$ cat src/rtl/tt_mux_slot_ctrl_pkg.sv
// Shared types and packed-bus field layout for the multi-slot pin multiplexer.
// Bus layout: iw = {uio_in, ui_in, rst_n, clk}, ow = {uio_oe, uio_out, uo_out}.
package tt_mux_pkg;

  typedef enum logic [1:0] {
    ST_IDLE   = 2'd0,
    ST_OFF    = 2'd1,
    ST_ON_RST = 2'd2,
    ST_ACTIVE = 2'd3
  } mux_state_e;

  localparam int IW_W = 18;
  localparam int OW_W = 24;

  localparam int IW_CLK = 0;
  localparam int IW_RST = 1;
  localparam int IW_UI  = 2;
  localparam int IW_UIO = 10;

  localparam int OW_UO      = 0;
  localparam int OW_UIO_OUT = 8;
  localparam int OW_UIO_OE  = 16;

  function automatic logic [IW_W-1:0] pack_iw(input logic [7:0] uio, input logic [7:0] ui,
                                               input logic rst_b, input logic clk_b);
    logic [IW_W-1:0] iw;
    iw             = '0;
    iw[IW_CLK]     = clk_b;
    iw[IW_RST]     = rst_b;
    iw[IW_UI +: 8]  = ui;
    iw[IW_UIO +: 8] = uio;
    return iw;
  endfunction

endpackage

$ cat src/rtl/tt_mux_slot_ctrl_if.sv
// Slot-select handshake and status bundle between a host controller and tt_mux_slot_ctrl.
interface tt_mux_slot_ctrl_if #(
  parameter int SLOT_AW = 2
);
  logic               sel_valid;
  logic [SLOT_AW-1:0] sel_slot;
  logic               sel_ready;
  logic               sel_err;
  logic               busy;
  logic               active_valid;
  logic [SLOT_AW-1:0] active_slot;

  modport master (
    output sel_valid, sel_slot,
    input  sel_ready, sel_err, busy, active_valid, active_slot
  );

  modport slave (
    input  sel_valid, sel_slot,
    output sel_ready, sel_err, busy, active_valid, active_slot
  );
endinterface

$ cat src/rtl/tt_mux_slot_ctrl_rst_seq.sv
// Switchover sequencer: accepts slot requests and walks OFF -> ON_RST -> ACTIVE using a
// down-counter that reloads to RST_CYCLES on every phase entry.
//
// state     | meaning
// IDLE      | no slot enabled, ready for a request
// OFF       | all slots disabled and held in reset
// ON_RST    | target slot enabled, still held in reset
// ACTIVE    | target slot enabled and connected to the pins
module tt_mux_rst_seq
  import tt_mux_pkg::*;
#(
  parameter int NUM_SLOTS  = 4,
  parameter int RST_CYCLES = 4,
  parameter int SLOT_AW    = $clog2(NUM_SLOTS)
) (
  input  logic               clk,
  input  logic               rst_n,
  input  logic               sel_valid_i,
  input  logic [SLOT_AW-1:0] sel_slot_i,
  output logic               sel_ready_o,
  output logic               sel_err_o,
  output mux_state_e         state_o,
  output logic [SLOT_AW-1:0] target_o
);

  localparam int                 CNT_W       = $clog2(RST_CYCLES + 1);
  localparam logic [CNT_W-1:0]   CNT_LOAD    = CNT_W'(RST_CYCLES);
  localparam logic [CNT_W-1:0]   CNT_LAST    = CNT_W'(1);
  localparam logic [SLOT_AW:0]   NUM_SLOTS_W = (SLOT_AW + 1)'(NUM_SLOTS);

  mux_state_e         state_q;
  logic [SLOT_AW-1:0] target_q;
  logic [CNT_W-1:0]   cnt_q;
  logic               sel_err_q;
  logic               slot_ok;

  assign slot_ok     = {1'b0, sel_slot_i} < NUM_SLOTS_W;
  assign sel_ready_o = (state_q == ST_IDLE) || (state_q == ST_ACTIVE);

  always_ff @(posedge clk or negedge rst_n) begin
    if (!rst_n) begin
      state_q   <= ST_IDLE;
      target_q  <= '0;
      cnt_q     <= '0;
      sel_err_q <= 1'b0;
    end else begin
      sel_err_q <= 1'b0;
      case (state_q)
        ST_IDLE, ST_ACTIVE: begin
          if (sel_valid_i) begin
            if (slot_ok) begin
              target_q <= sel_slot_i;
              cnt_q    <= CNT_LOAD;
              state_q  <= ST_OFF;
            end else begin
              sel_err_q <= 1'b1;
              state_q   <= ST_IDLE;
            end
          end
        end
        ST_OFF: begin
          if (cnt_q == CNT_LAST) begin
            cnt_q   <= CNT_LOAD;
            state_q <= ST_ON_RST;
          end else begin
            cnt_q <= cnt_q - 1'b1;
          end
        end
        ST_ON_RST: begin
          if (cnt_q == CNT_LAST) begin
            cnt_q   <= '0;
            state_q <= ST_ACTIVE;
          end else begin
            cnt_q <= cnt_q - 1'b1;
          end
        end
        default: state_q <= ST_IDLE;
      endcase
    end
  end

  assign sel_err_o = sel_err_q;
  assign state_o   = state_q;
  assign target_o  = target_q;

endmodule

$ cat src/rtl/tt_mux_slot_ctrl.sv
// Multi-slot pin multiplexer: fans host pins out to NUM_SLOTS project wrappers and muxes
// the active slot's outputs back. Optional MUX_OUT_REG_EN registers the pin outputs.
module tt_mux_slot_ctrl
  import tt_mux_pkg::*;
#(
  parameter int NUM_SLOTS  = 4,
  parameter int RST_CYCLES = 4,
  parameter int SLOT_AW    = $clog2(NUM_SLOTS)
) (
  input  logic                      clk,
  input  logic                      rst_n,
  tt_mux_slot_ctrl_if.slave         sel,
  input  logic [7:0]                ui_in_i,
  input  logic [7:0]                uio_in_i,
  input  logic                      proj_rst_n_i,
  output logic [7:0]                uo_out_o,
  output logic [7:0]                uio_out_o,
  output logic [7:0]                uio_oe_o,
  output logic [NUM_SLOTS-1:0]      slot_ena_o,
  output logic [NUM_SLOTS*IW_W-1:0] slot_iw_o,
  input  logic [NUM_SLOTS*OW_W-1:0] slot_ow_i
);

  mux_state_e         state;
  logic [SLOT_AW-1:0] target;
  logic               sel_ready;
  logic               sel_err;
  logic               in_active;
  logic               ena_phase;
  logic [OW_W-1:0]    ow_sel;
  logic [OW_W-1:0]    ow_pins;

  tt_mux_rst_seq #(
    .NUM_SLOTS  (NUM_SLOTS),
    .RST_CYCLES (RST_CYCLES),
    .SLOT_AW    (SLOT_AW)
  ) u_rst_seq (
    .clk         (clk),
    .rst_n       (rst_n),
    .sel_valid_i (sel.sel_valid),
    .sel_slot_i  (sel.sel_slot),
    .sel_ready_o (sel_ready),
    .sel_err_o   (sel_err),
    .state_o     (state),
    .target_o    (target)
  );

  assign in_active = (state == ST_ACTIVE);
  assign ena_phase = (state == ST_ON_RST) || in_active;

  assign sel.sel_ready    = sel_ready;
  assign sel.sel_err      = sel_err;
  assign sel.busy         = (state == ST_OFF) || (state == ST_ON_RST);
  assign sel.active_valid = in_active;
  assign sel.active_slot  = target;

  // Every slot sees the free-running clock; idle slots are parked by ena=0 and rst_n=0.
  for (genvar k = 0; k < NUM_SLOTS; k++) begin : g_slot
    logic is_tgt;
    assign is_tgt        = (target == SLOT_AW'(k));
    assign slot_ena_o[k] = ena_phase && is_tgt;
    assign slot_iw_o[k*IW_W +: IW_W] = (in_active && is_tgt)
                                       ? pack_iw(uio_in_i, ui_in_i, proj_rst_n_i, clk)
                                       : pack_iw(8'h00, 8'h00, 1'b0, clk);
  end

  always_comb begin
    ow_sel = '0;
    for (int k = 0; k < NUM_SLOTS; k++) begin
      if (target == SLOT_AW'(k)) ow_sel = slot_ow_i[k*OW_W +: OW_W];
    end
  end

`ifdef MUX_OUT_REG_EN
  logic [OW_W-1:0] ow_q;

  // Any request seen in ACTIVE is accepted and leaves ACTIVE, so the register zeroes on that edge.
  always_ff @(posedge clk or negedge rst_n) begin
    if (!rst_n) begin
      ow_q <= '0;
    end else begin
      ow_q <= (in_active && !sel.sel_valid) ? ow_sel : '0;
    end
  end

  assign ow_pins = ow_q;
`else
  assign ow_pins = in_active ? ow_sel : '0;
`endif

  assign uo_out_o  = ow_pins[OW_UO      +: 8];
  assign uio_out_o = ow_pins[OW_UIO_OUT +: 8];
  assign uio_oe_o  = ow_pins[OW_UIO_OE  +: 8];

endmodule

$ cat src/flat_wrapper.sv
// flat-port wrapper written by rule: the top's interface ports become plain ports
module tt_mux_slot_ctrl_flat import tt_mux_pkg::*;
#(
  parameter int NUM_SLOTS  = 4,
  parameter int RST_CYCLES = 4,
  parameter int SLOT_AW    = $clog2(NUM_SLOTS)
)
  (clk, rst_n, ui_in_i, uio_in_i, proj_rst_n_i, uo_out_o, uio_out_o, uio_oe_o, slot_ena_o, slot_iw_o, slot_ow_i, sel_sel_valid, sel_sel_slot, sel_sel_ready, sel_sel_err, sel_busy, sel_active_valid, sel_active_slot);
  tt_mux_slot_ctrl_if #(.SLOT_AW(SLOT_AW)) sel_i ();
  input  logic clk;
  input  logic rst_n;
  input  logic [7:0] ui_in_i;
  input  logic [7:0] uio_in_i;
  input  logic proj_rst_n_i;
  output logic [7:0] uo_out_o;
  output logic [7:0] uio_out_o;
  output logic [7:0] uio_oe_o;
  output logic [NUM_SLOTS-1:0] slot_ena_o;
  output logic [NUM_SLOTS*IW_W-1:0] slot_iw_o;
  input  logic [NUM_SLOTS*OW_W-1:0] slot_ow_i;
  input wire logic [$bits(sel_i.sel_valid)-1:0] sel_sel_valid;
  input wire logic [$bits(sel_i.sel_slot)-1:0] sel_sel_slot;
  output wire logic [$bits(sel_i.sel_ready)-1:0] sel_sel_ready;
  output wire logic [$bits(sel_i.sel_err)-1:0] sel_sel_err;
  output wire logic [$bits(sel_i.busy)-1:0] sel_busy;
  output wire logic [$bits(sel_i.active_valid)-1:0] sel_active_valid;
  output wire logic [$bits(sel_i.active_slot)-1:0] sel_active_slot;
  assign sel_i.sel_valid = sel_sel_valid;
  assign sel_i.sel_slot = sel_sel_slot;
  assign sel_sel_ready = sel_i.sel_ready;
  assign sel_sel_err = sel_i.sel_err;
  assign sel_busy = sel_i.busy;
  assign sel_active_valid = sel_i.active_valid;
  assign sel_active_slot = sel_i.active_slot;
  tt_mux_slot_ctrl #(.NUM_SLOTS(NUM_SLOTS), .RST_CYCLES(RST_CYCLES), .SLOT_AW(SLOT_AW)) u_core (.clk(clk), .rst_n(rst_n), .sel(sel_i), .ui_in_i(ui_in_i), .uio_in_i(uio_in_i), .proj_rst_n_i(proj_rst_n_i), .uo_out_o(uo_out_o), .uio_out_o(uio_out_o), .uio_oe_o(uio_oe_o), .slot_ena_o(slot_ena_o), .slot_iw_o(slot_iw_o), .slot_ow_i(slot_ow_i));
endmodule
$ cat config.mk
export PLATFORM = asap7
export DESIGN_NAME = tt_mux_slot_ctrl_flat
export DESIGN_NICKNAME = d
export VERILOG_FILES = /design/src/rtl/tt_mux_slot_ctrl_pkg.sv /design/src/rtl/tt_mux_slot_ctrl_if.sv /design/src/rtl/tt_mux_slot_ctrl_rst_seq.sv /design/src/rtl/tt_mux_slot_ctrl.sv /design/src/flat_wrapper.sv
export SDC_FILE = /design/constraint.sdc
export NUM_CORES = 1
export LEC_CHECK = 0
export BUFFER_PORTS_ARGS = -buffer_cell BUFx2_ASAP7_75t_R
export CORE_MARGIN = 2
export CORE_UTILIZATION = 40
export CORNER = BC
export DETAILED_ROUTE_END_ITERATION = 16
export PLACE_DENSITY_LB_ADDON = 0.1
export SYNTH_ARGS = -nofsm -noshare
export SYNTH_HDL_FRONTEND = slang
export SYNTH_HIERARCHICAL = 1
export SYNTH_MINIMUM_KEEP_SIZE = 0
export SYNTH_SLANG_ARGS = --single-unit
export TNS_END_PERCENT = 5
$ cat constraint.sdc
# times in ps, capacitances in fF
create_clock -name clk -period 200 [get_ports clk]
set_input_delay 20 -clock clk [delete_from_list [all_inputs] [get_ports clk]]
set_output_delay 20 -clock clk [all_outputs]
set_load 3 [all_outputs]
==> impl_metrics.py, run 1 <==
metrics = {
    "status": {
        "status": "finished with violations",
        "violations": "negative setup slack",
    },
    "timing": {
        "finClkSkew_ps": 1.70,
        "rsz0062_at_grt": "yes",
        "fmax_mhz": 4710,
        "whs_ps": 6.09,
        "finalSetupTns_ps": -364,
        "maxSlewHeadroom_pct": 86.8,
        "min_period_over_period_pct": 106,
        "tightest_slew_ps": 42.2,
        "hold_viol_final": 0,
        "fin_ws_ps": -12.2,
        "drv_slew": 0,
        "setup_viol": 76,
        "finalCriticalPeriod_ps": 212,
    },
    "floorplanning": {
        "initial_core_util_pct": 42.0,
        "core_area_um2": 71.9,
        "num_rows": 31,
        "dieWidth_um": 12.7,
        "dieArea_um2": 161,
        "pin_count": 224,
        "die_y_um": 12.7,
    },
    "job": {
        "max-cap-violations": 0,
    },
    "synthesis": {
        "synth_cells": 272,
        "ys_top_cells_by_area": "AND2x2 18%, AND2x4 15%, OA211x2 9.7%, DFFASRHQNx1 8.8%, OA21x2 8.5%",
        "post_synth_num_cell_types": 31,
        "syn-mean-instance-area_um2": 0.111,
        "synth_area_um2": 30.2,
        "synth_top_area_share_pct": 18.3,
        "ys_warn_count": 34,
        "synth_seq_cells": 7,
        "ys_seq_area_share_pct": 8.79,
        "yosysTopAreaCell": "AND2x2",
    },
    "drt": {
        "antenna_left": 0,
        "totalWireLength_mm": 1.44,
        "first_iter_violations": 83,
        "wl_m2_um": 439,
        "wl_m4_um": 233,
        "drc": 0,
        "wl_per_cell_um": 2.51,
        "route.m3.wl_um": 617,
        "first_pass_iters": 2,
        "vias": 3720,
        "via_per_inst": 6.50,
    },
    "clocking": {
        "htreeDepth": 1,
        "cts_buffers": 3,
        "path_clk_slew_ps": 17,
        "cts_root_buffer": "BUFx2",
        "clockBufferDepth": 2,
        "insertion_delay_ps": 30,
        "cts_tree": "done",
    },
    "layout": {
        "final_net_count": 629,
        "final_area_um2": 54.5,
        "layout_commonest_cell": "BUFx2",
        "drive_above_1_share_pct": 82.9,
        "area_growth_pct": 80.4,
        "mostFrequentLayoutCells": "156 x BUFx2, 55 x AND2x2, 45 x BUFx6f",
        "diodes": 0,
        "utilization_pct": 75.8,
    },
    "placed_design": {
        "placed_cell_area_um2": 46.3,
        "portBuffers": 222,
        "hpwl_mm": 1.10,
        "routabilityCongestion": 0.571,
        "pre_cts_ws_ps": 12.7,
    },
    "min_path": {
        "worstHoldPathType": "in -> async",
    },
    "worst_setup_path": {
        "cp.required_ps": 180,
        "cp_max_fo": 11,
        "crit_type": "reg -> out",
        "critPathLaunchType": "flip-flop",
        "cp-end-kind": "output port",
        "arrival_ps": 192,
    },
    "power": {
        "leakage_uw": 0.0464,
        "cellPowerDensity_mw_per_mm2": 30300,
        "ir_drop_mv": 11.5,
    },
    "grt": {
        "use_m3_pct": 19.4,
        "grt_pass1_vias": 3542,
        "grt_overflow": 0,
        "grt_max_degree": 33,
        "grt_use_m2_pct": 18.5,
        "gr-usage-m4_pct": 6.68,
        "top_usage_layer": "M3",
        "grt_pass1_wl_mm": 2.09,
        "grt_usage_pct": 10.1,
    },
}
synth_stat cells:
master       number
AND3x1            8
BUFx4f            1
AND2x4           31
AOI21x1           1
INVx3             1
INVx5             1
BUFx12f           6
OR3x4             1
XOR2x2            3
BUFx6f            1
AND3x4            4
AO21x2            2
NOR2x1            1
TIEHIx1           1
AND2x2           63
TIELOx1           1
OA21x2           25
OR3x1            26
INVx2             1
AO21x1           27
INVx4             1
BUFx3             5
DFFASRHQNx1       7
NAND2x2           1
AO221x1           1
OR3x2             1
NAND2x1           3
OA211x2          25
BUFx2            15
INVx1             7
OAI21x1           1
stage by stage:
| step | total power, µW | instances |
|---|---|---|
| floorplan | 1060 | 278 |
| global placement | 1260 | 546 |
| detailed placement | 1270 | 546 |
| CTS | 1620 | 569 |
| global route | 1710 | 572 |
| finish | 1650 | 572 |
critical path, cell delays in order, from the launching register on:
cell	delay, ps
DFFASRHQNx1	48
INVx2	10
AND2x6	23
BUFx6f	18
OA21x2	13
OA211x2	25
BUFx2	18
layer usage:
metal	up-vias	share of wire, %
M1	1403	-
M2	1858	31
M3	330	43
M4	129	16
M5	0	10
M6	0	0
M7	-	0
state kept, by name (all words and copies together), names as in the netlist:
signal,cells
u_core/u_rst_seq/target_o,2
u_core/u_rst_seq/state_o,2
u_core/u_rst_seq/cnt_q,3
final timing paths:
check / slack (ps) / endpoint / cells past startpoint / start
min in group clk: 12 / u_core/u_rst_seq/target_o[0] / 3 / sel_sel_slot[0]
min reg2reg: 53 / u_core/u_rst_seq/cnt_q[2] / 2 / u_core/u_rst_seq/cnt_q[2]
max reg2reg: 43 / u_core/u_rst_seq/cnt_q[1] / 4 / u_core/u_rst_seq/state_o[0]
max in group asynchronous: 181 / u_core/u_rst_seq/target_o[0] / 3 / rst_n
max: -12 / uo_out_o[4] / 6 / u_core/u_rst_seq/state_o[0]
min: 6 / u_core/u_rst_seq/state_o[1] / 3 / rst_n
cells by family (layout without fill, tap and decap cells):
kind of cell / Yosys count / after routing / synth area share (%)
DFF: 7 / 7 / 8.79
and+or+nand+nor: 139 / 147 / 48.2
other: 2 / 8 / 0.290
buffers and inverters: 39 / 263 / 13.2
xor gates and xnor gates: 3 / 3 / 1.59
AOI/OAI and AO/OA: 82 / 82 / 27.9
where the power goes:
part	internal [µW]	switching, µW
clock network	49.0	70.0
registers	89.9	25.8
logic	763	654
layout make-up:
type	instances	area, µm²
clock buffer	7	0.510
clock inverter	1	0.0729
fill	370	17.4
inverter	11	0.802
multi-input combinational	232	25.2
sequential	7	2.65
tap	62	1.81
tie	8	0.350
timing repair buffer	243	22.9
timing repair inverter	1	0.0875
what timing repair did:
item | in CTS | in global routing
hold endpoints to repair | 7 | 0
setup endpoints to repair | 92 | 92
setup buffers | 8 | 2
pin swaps | 38 | 20
hold buffers | 2 | 0
gates cloned | 9 | 1
gates resized for setup | 156 | 21
Note: power is estimated with default switching activity, not from simulation.
==> run 2: changes to the inputs <==
--- a/config.mk
+++ b/config.mk
@@ -11,6 +11,7 @@
 export CORNER = BC
 export DETAILED_ROUTE_END_ITERATION = 16
 export PLACE_DENSITY_LB_ADDON = 0.1
+export RECOVER_POWER = 100
 export SYNTH_ARGS = -nofsm -noshare
 export SYNTH_HDL_FRONTEND = slang
 export SYNTH_HIERARCHICAL = 1
==> impl_metrics.py, run 2 (synthesis gave the netlist of run 1 again) <==
metrics = {
    "placed_design": {
        "hpwl_mm": 1.10,
        "portBuffers": 222,
        "placed_cell_area_um2": 46.3,
        "pre_cts_ws_ps": 12.7,
        "routabilityCongestion": 0.571,
    },
    "timing": {
        "maxSlewHeadroom_pct": 86.8,
        "drv_slew": 0,
        "rsz0062_at_grt": "yes",
        "finalCriticalPeriod_ps": 212,
        "tightest_slew_ps": 42.2,
        "hold_viol_final": 0,
        "finClkSkew_ps": 1.70,
        "setup_viol": 76,
        "whs_ps": 6.11,
        "min_period_over_period_pct": 106,
        "fmax_mhz": 4720,
        "finalSetupTns_ps": -352,
        "fin_ws_ps": -12.1,
    },
    "worst_setup_path": {
        "r2r_slack_ps": 31,
        "reg2reg_depth": 5,
        "cp_max_fo": 8,
        "cp.required_ps": 180,
        "reg2reg_from": "u_core/u_rst_seq/state_o[0]",
        "critPathLaunchType": "flip-flop",
        "crit_type": "reg -> out",
        "crit_start": "u_core/u_rst_seq/target_o[1]",
        "cp-end-kind": "output port",
        "r2r_end": "u_core/u_rst_seq/target_o[1]",
        "arrival_ps": 192,
    },
    "grt": {
        "grt_overflow": 0,
        "grt_pass1_wl_mm": 2.09,
        "grt_usage_pct": 10.1,
        "grt_pass1_vias": 3542,
        "grt_max_degree": 33,
    },
    "floorplanning": {
        "die_y_um": 12.7,
        "initial_core_util_pct": 42.0,
        "num_rows": 31,
        "dieWidth_um": 12.7,
        "pin_count": 224,
        "dieArea_um2": 161,
        "core_area_um2": 71.9,
    },
    "power": {
        "pwr-share-seq_pct": 7.0,
        "p_int_uw": 896,
        "swShare_pct": 45.3,
        "ir_drop_mv": 11.5,
        "combPwrFrac_pct": 85.7,
        "cellPowerDensity_mw_per_mm2": 30200,
        "p_clk_share_pct": 7.3,
        "leakage_uw": 0.0463,
        "p_switching_uw": 743,
    },
    "layout": {
        "final_net_count": 629,
        "nFillCells": 373,
        "utilization_pct": 75.7,
        "diodes": 0,
        "area_growth_pct": 80.1,
        "mostFrequentLayoutCells": "158 x BUFx2, 55 x AND2x2, 45 x BUFx6f",
        "layout_commonest_cell": "BUFx2",
        "regMostFlops": "u_core/u_rst_seq/cnt_q",
        "drive_above_1_share_pct": 82.7,
        "largest_reg_flops": 3,
        "final_area_um2": 54.4,
    },
    "clocking": {
        "cts_tree": "done",
        "htreeDepth": 1,
        "cts_buffers": 3,
        "clockBufferDepth": 2,
        "insertion_delay_ps": 30,
        "cts_root_buffer": "BUFx2",
        "path_clk_slew_ps": 17,
    },
    "drt": {
        "totalWireLength_mm": 1.44,
        "first_pass_iters": 2,
        "vias": 3720,
        "wl_per_cell_um": 2.51,
        "wl_m2_um": 439,
        "route.m3.wl_um": 617,
        "antenna_left": 0,
        "drc": 0,
        "wl_m4_um": 233,
        "via_per_inst": 6.50,
        "first_iter_violations": 83,
    },
    "min_path": {
        "worstHoldPathType": "in -> async",
    },
    "status": {
        "status": "finished with violations",
        "violations": "negative setup slack",
    },
    "job": {
        "max-cap-violations": 0,
    },
}
[run 2: worst max path at each step]
stage	endpoint	slack, ps
final	uio_oe_o[5]	-12
after global routing	uio_oe_o[5]	-16
after CTS	uio_oe_o[2]	-9
after detailed placement	uo_out_o[5]	13
after global placement	uio_oe_o[4]	14
after floorplan	slot_iw_o[10]	12
[run 2: area by class of cell]
class | count | area, µm² | area share, %
flip-flops and latches | 7 | 2.65 | 4.88
repair inverters | 1 | 0.0875 | 0.161
repair buffers | 243 | 22.9 | 42.1
well taps | 62 | 1.81 | 3.33
multi-input cells | 232 | 25.2 | 46.4
clock inverters | 1 | 0.0729 | 0.134
inverters | 11 | 0.744 | 1.37
tie cells | 8 | 0.350 | 0.644
clock buffers | 7 | 0.510 | 0.939
[run 2: worst max-delay path, stage by stage, from the launching register on]
cell         delay [ps]
DFFASRHQNx1          43
INVx2                12
BUFx12f              19
BUFx12f              17
AND2x4               13
AO21x1               16
OA211x2              23
BUFx6f               14
[run 2: metal layers]
layer	share of wire, %	GRT usage, %
M6	0	0
M7	0	0
M4	16	6.68
M3	43	19.4
M5	10	5.13
M2	31	18.5
[run 2: power groups by stage]
stage	clock network, µW	logic (µW)	registers (µW)
4_1_cts	120	1380	116
3_3_place_gp	63.4	1080	113
2_1_floorplan	63.4	882	119
3_5_place_dp	63.4	1090	113
6_report	119	1410	116
5_1_grt	127	1450	117
[run 2: metrics by stage]
stage          cells  power, µW
2_1_floorplan    278       1060
3_3_place_gp     546       1260
3_5_place_dp     546       1270
4_1_cts          569       1620
5_1_grt          572       1700
6_report         572       1640
[run 2: what timing repair did]
action / CTS / global route
hold endpoints to repair: 7 / 0
hold buffers: 2 / 0
endpoints found under the setup margin: 92 / 92
setup buffers: 8 / 2
gates resized for setup: 156 / 21
pin swaps: 38 / 20
cloned: 9 / 1
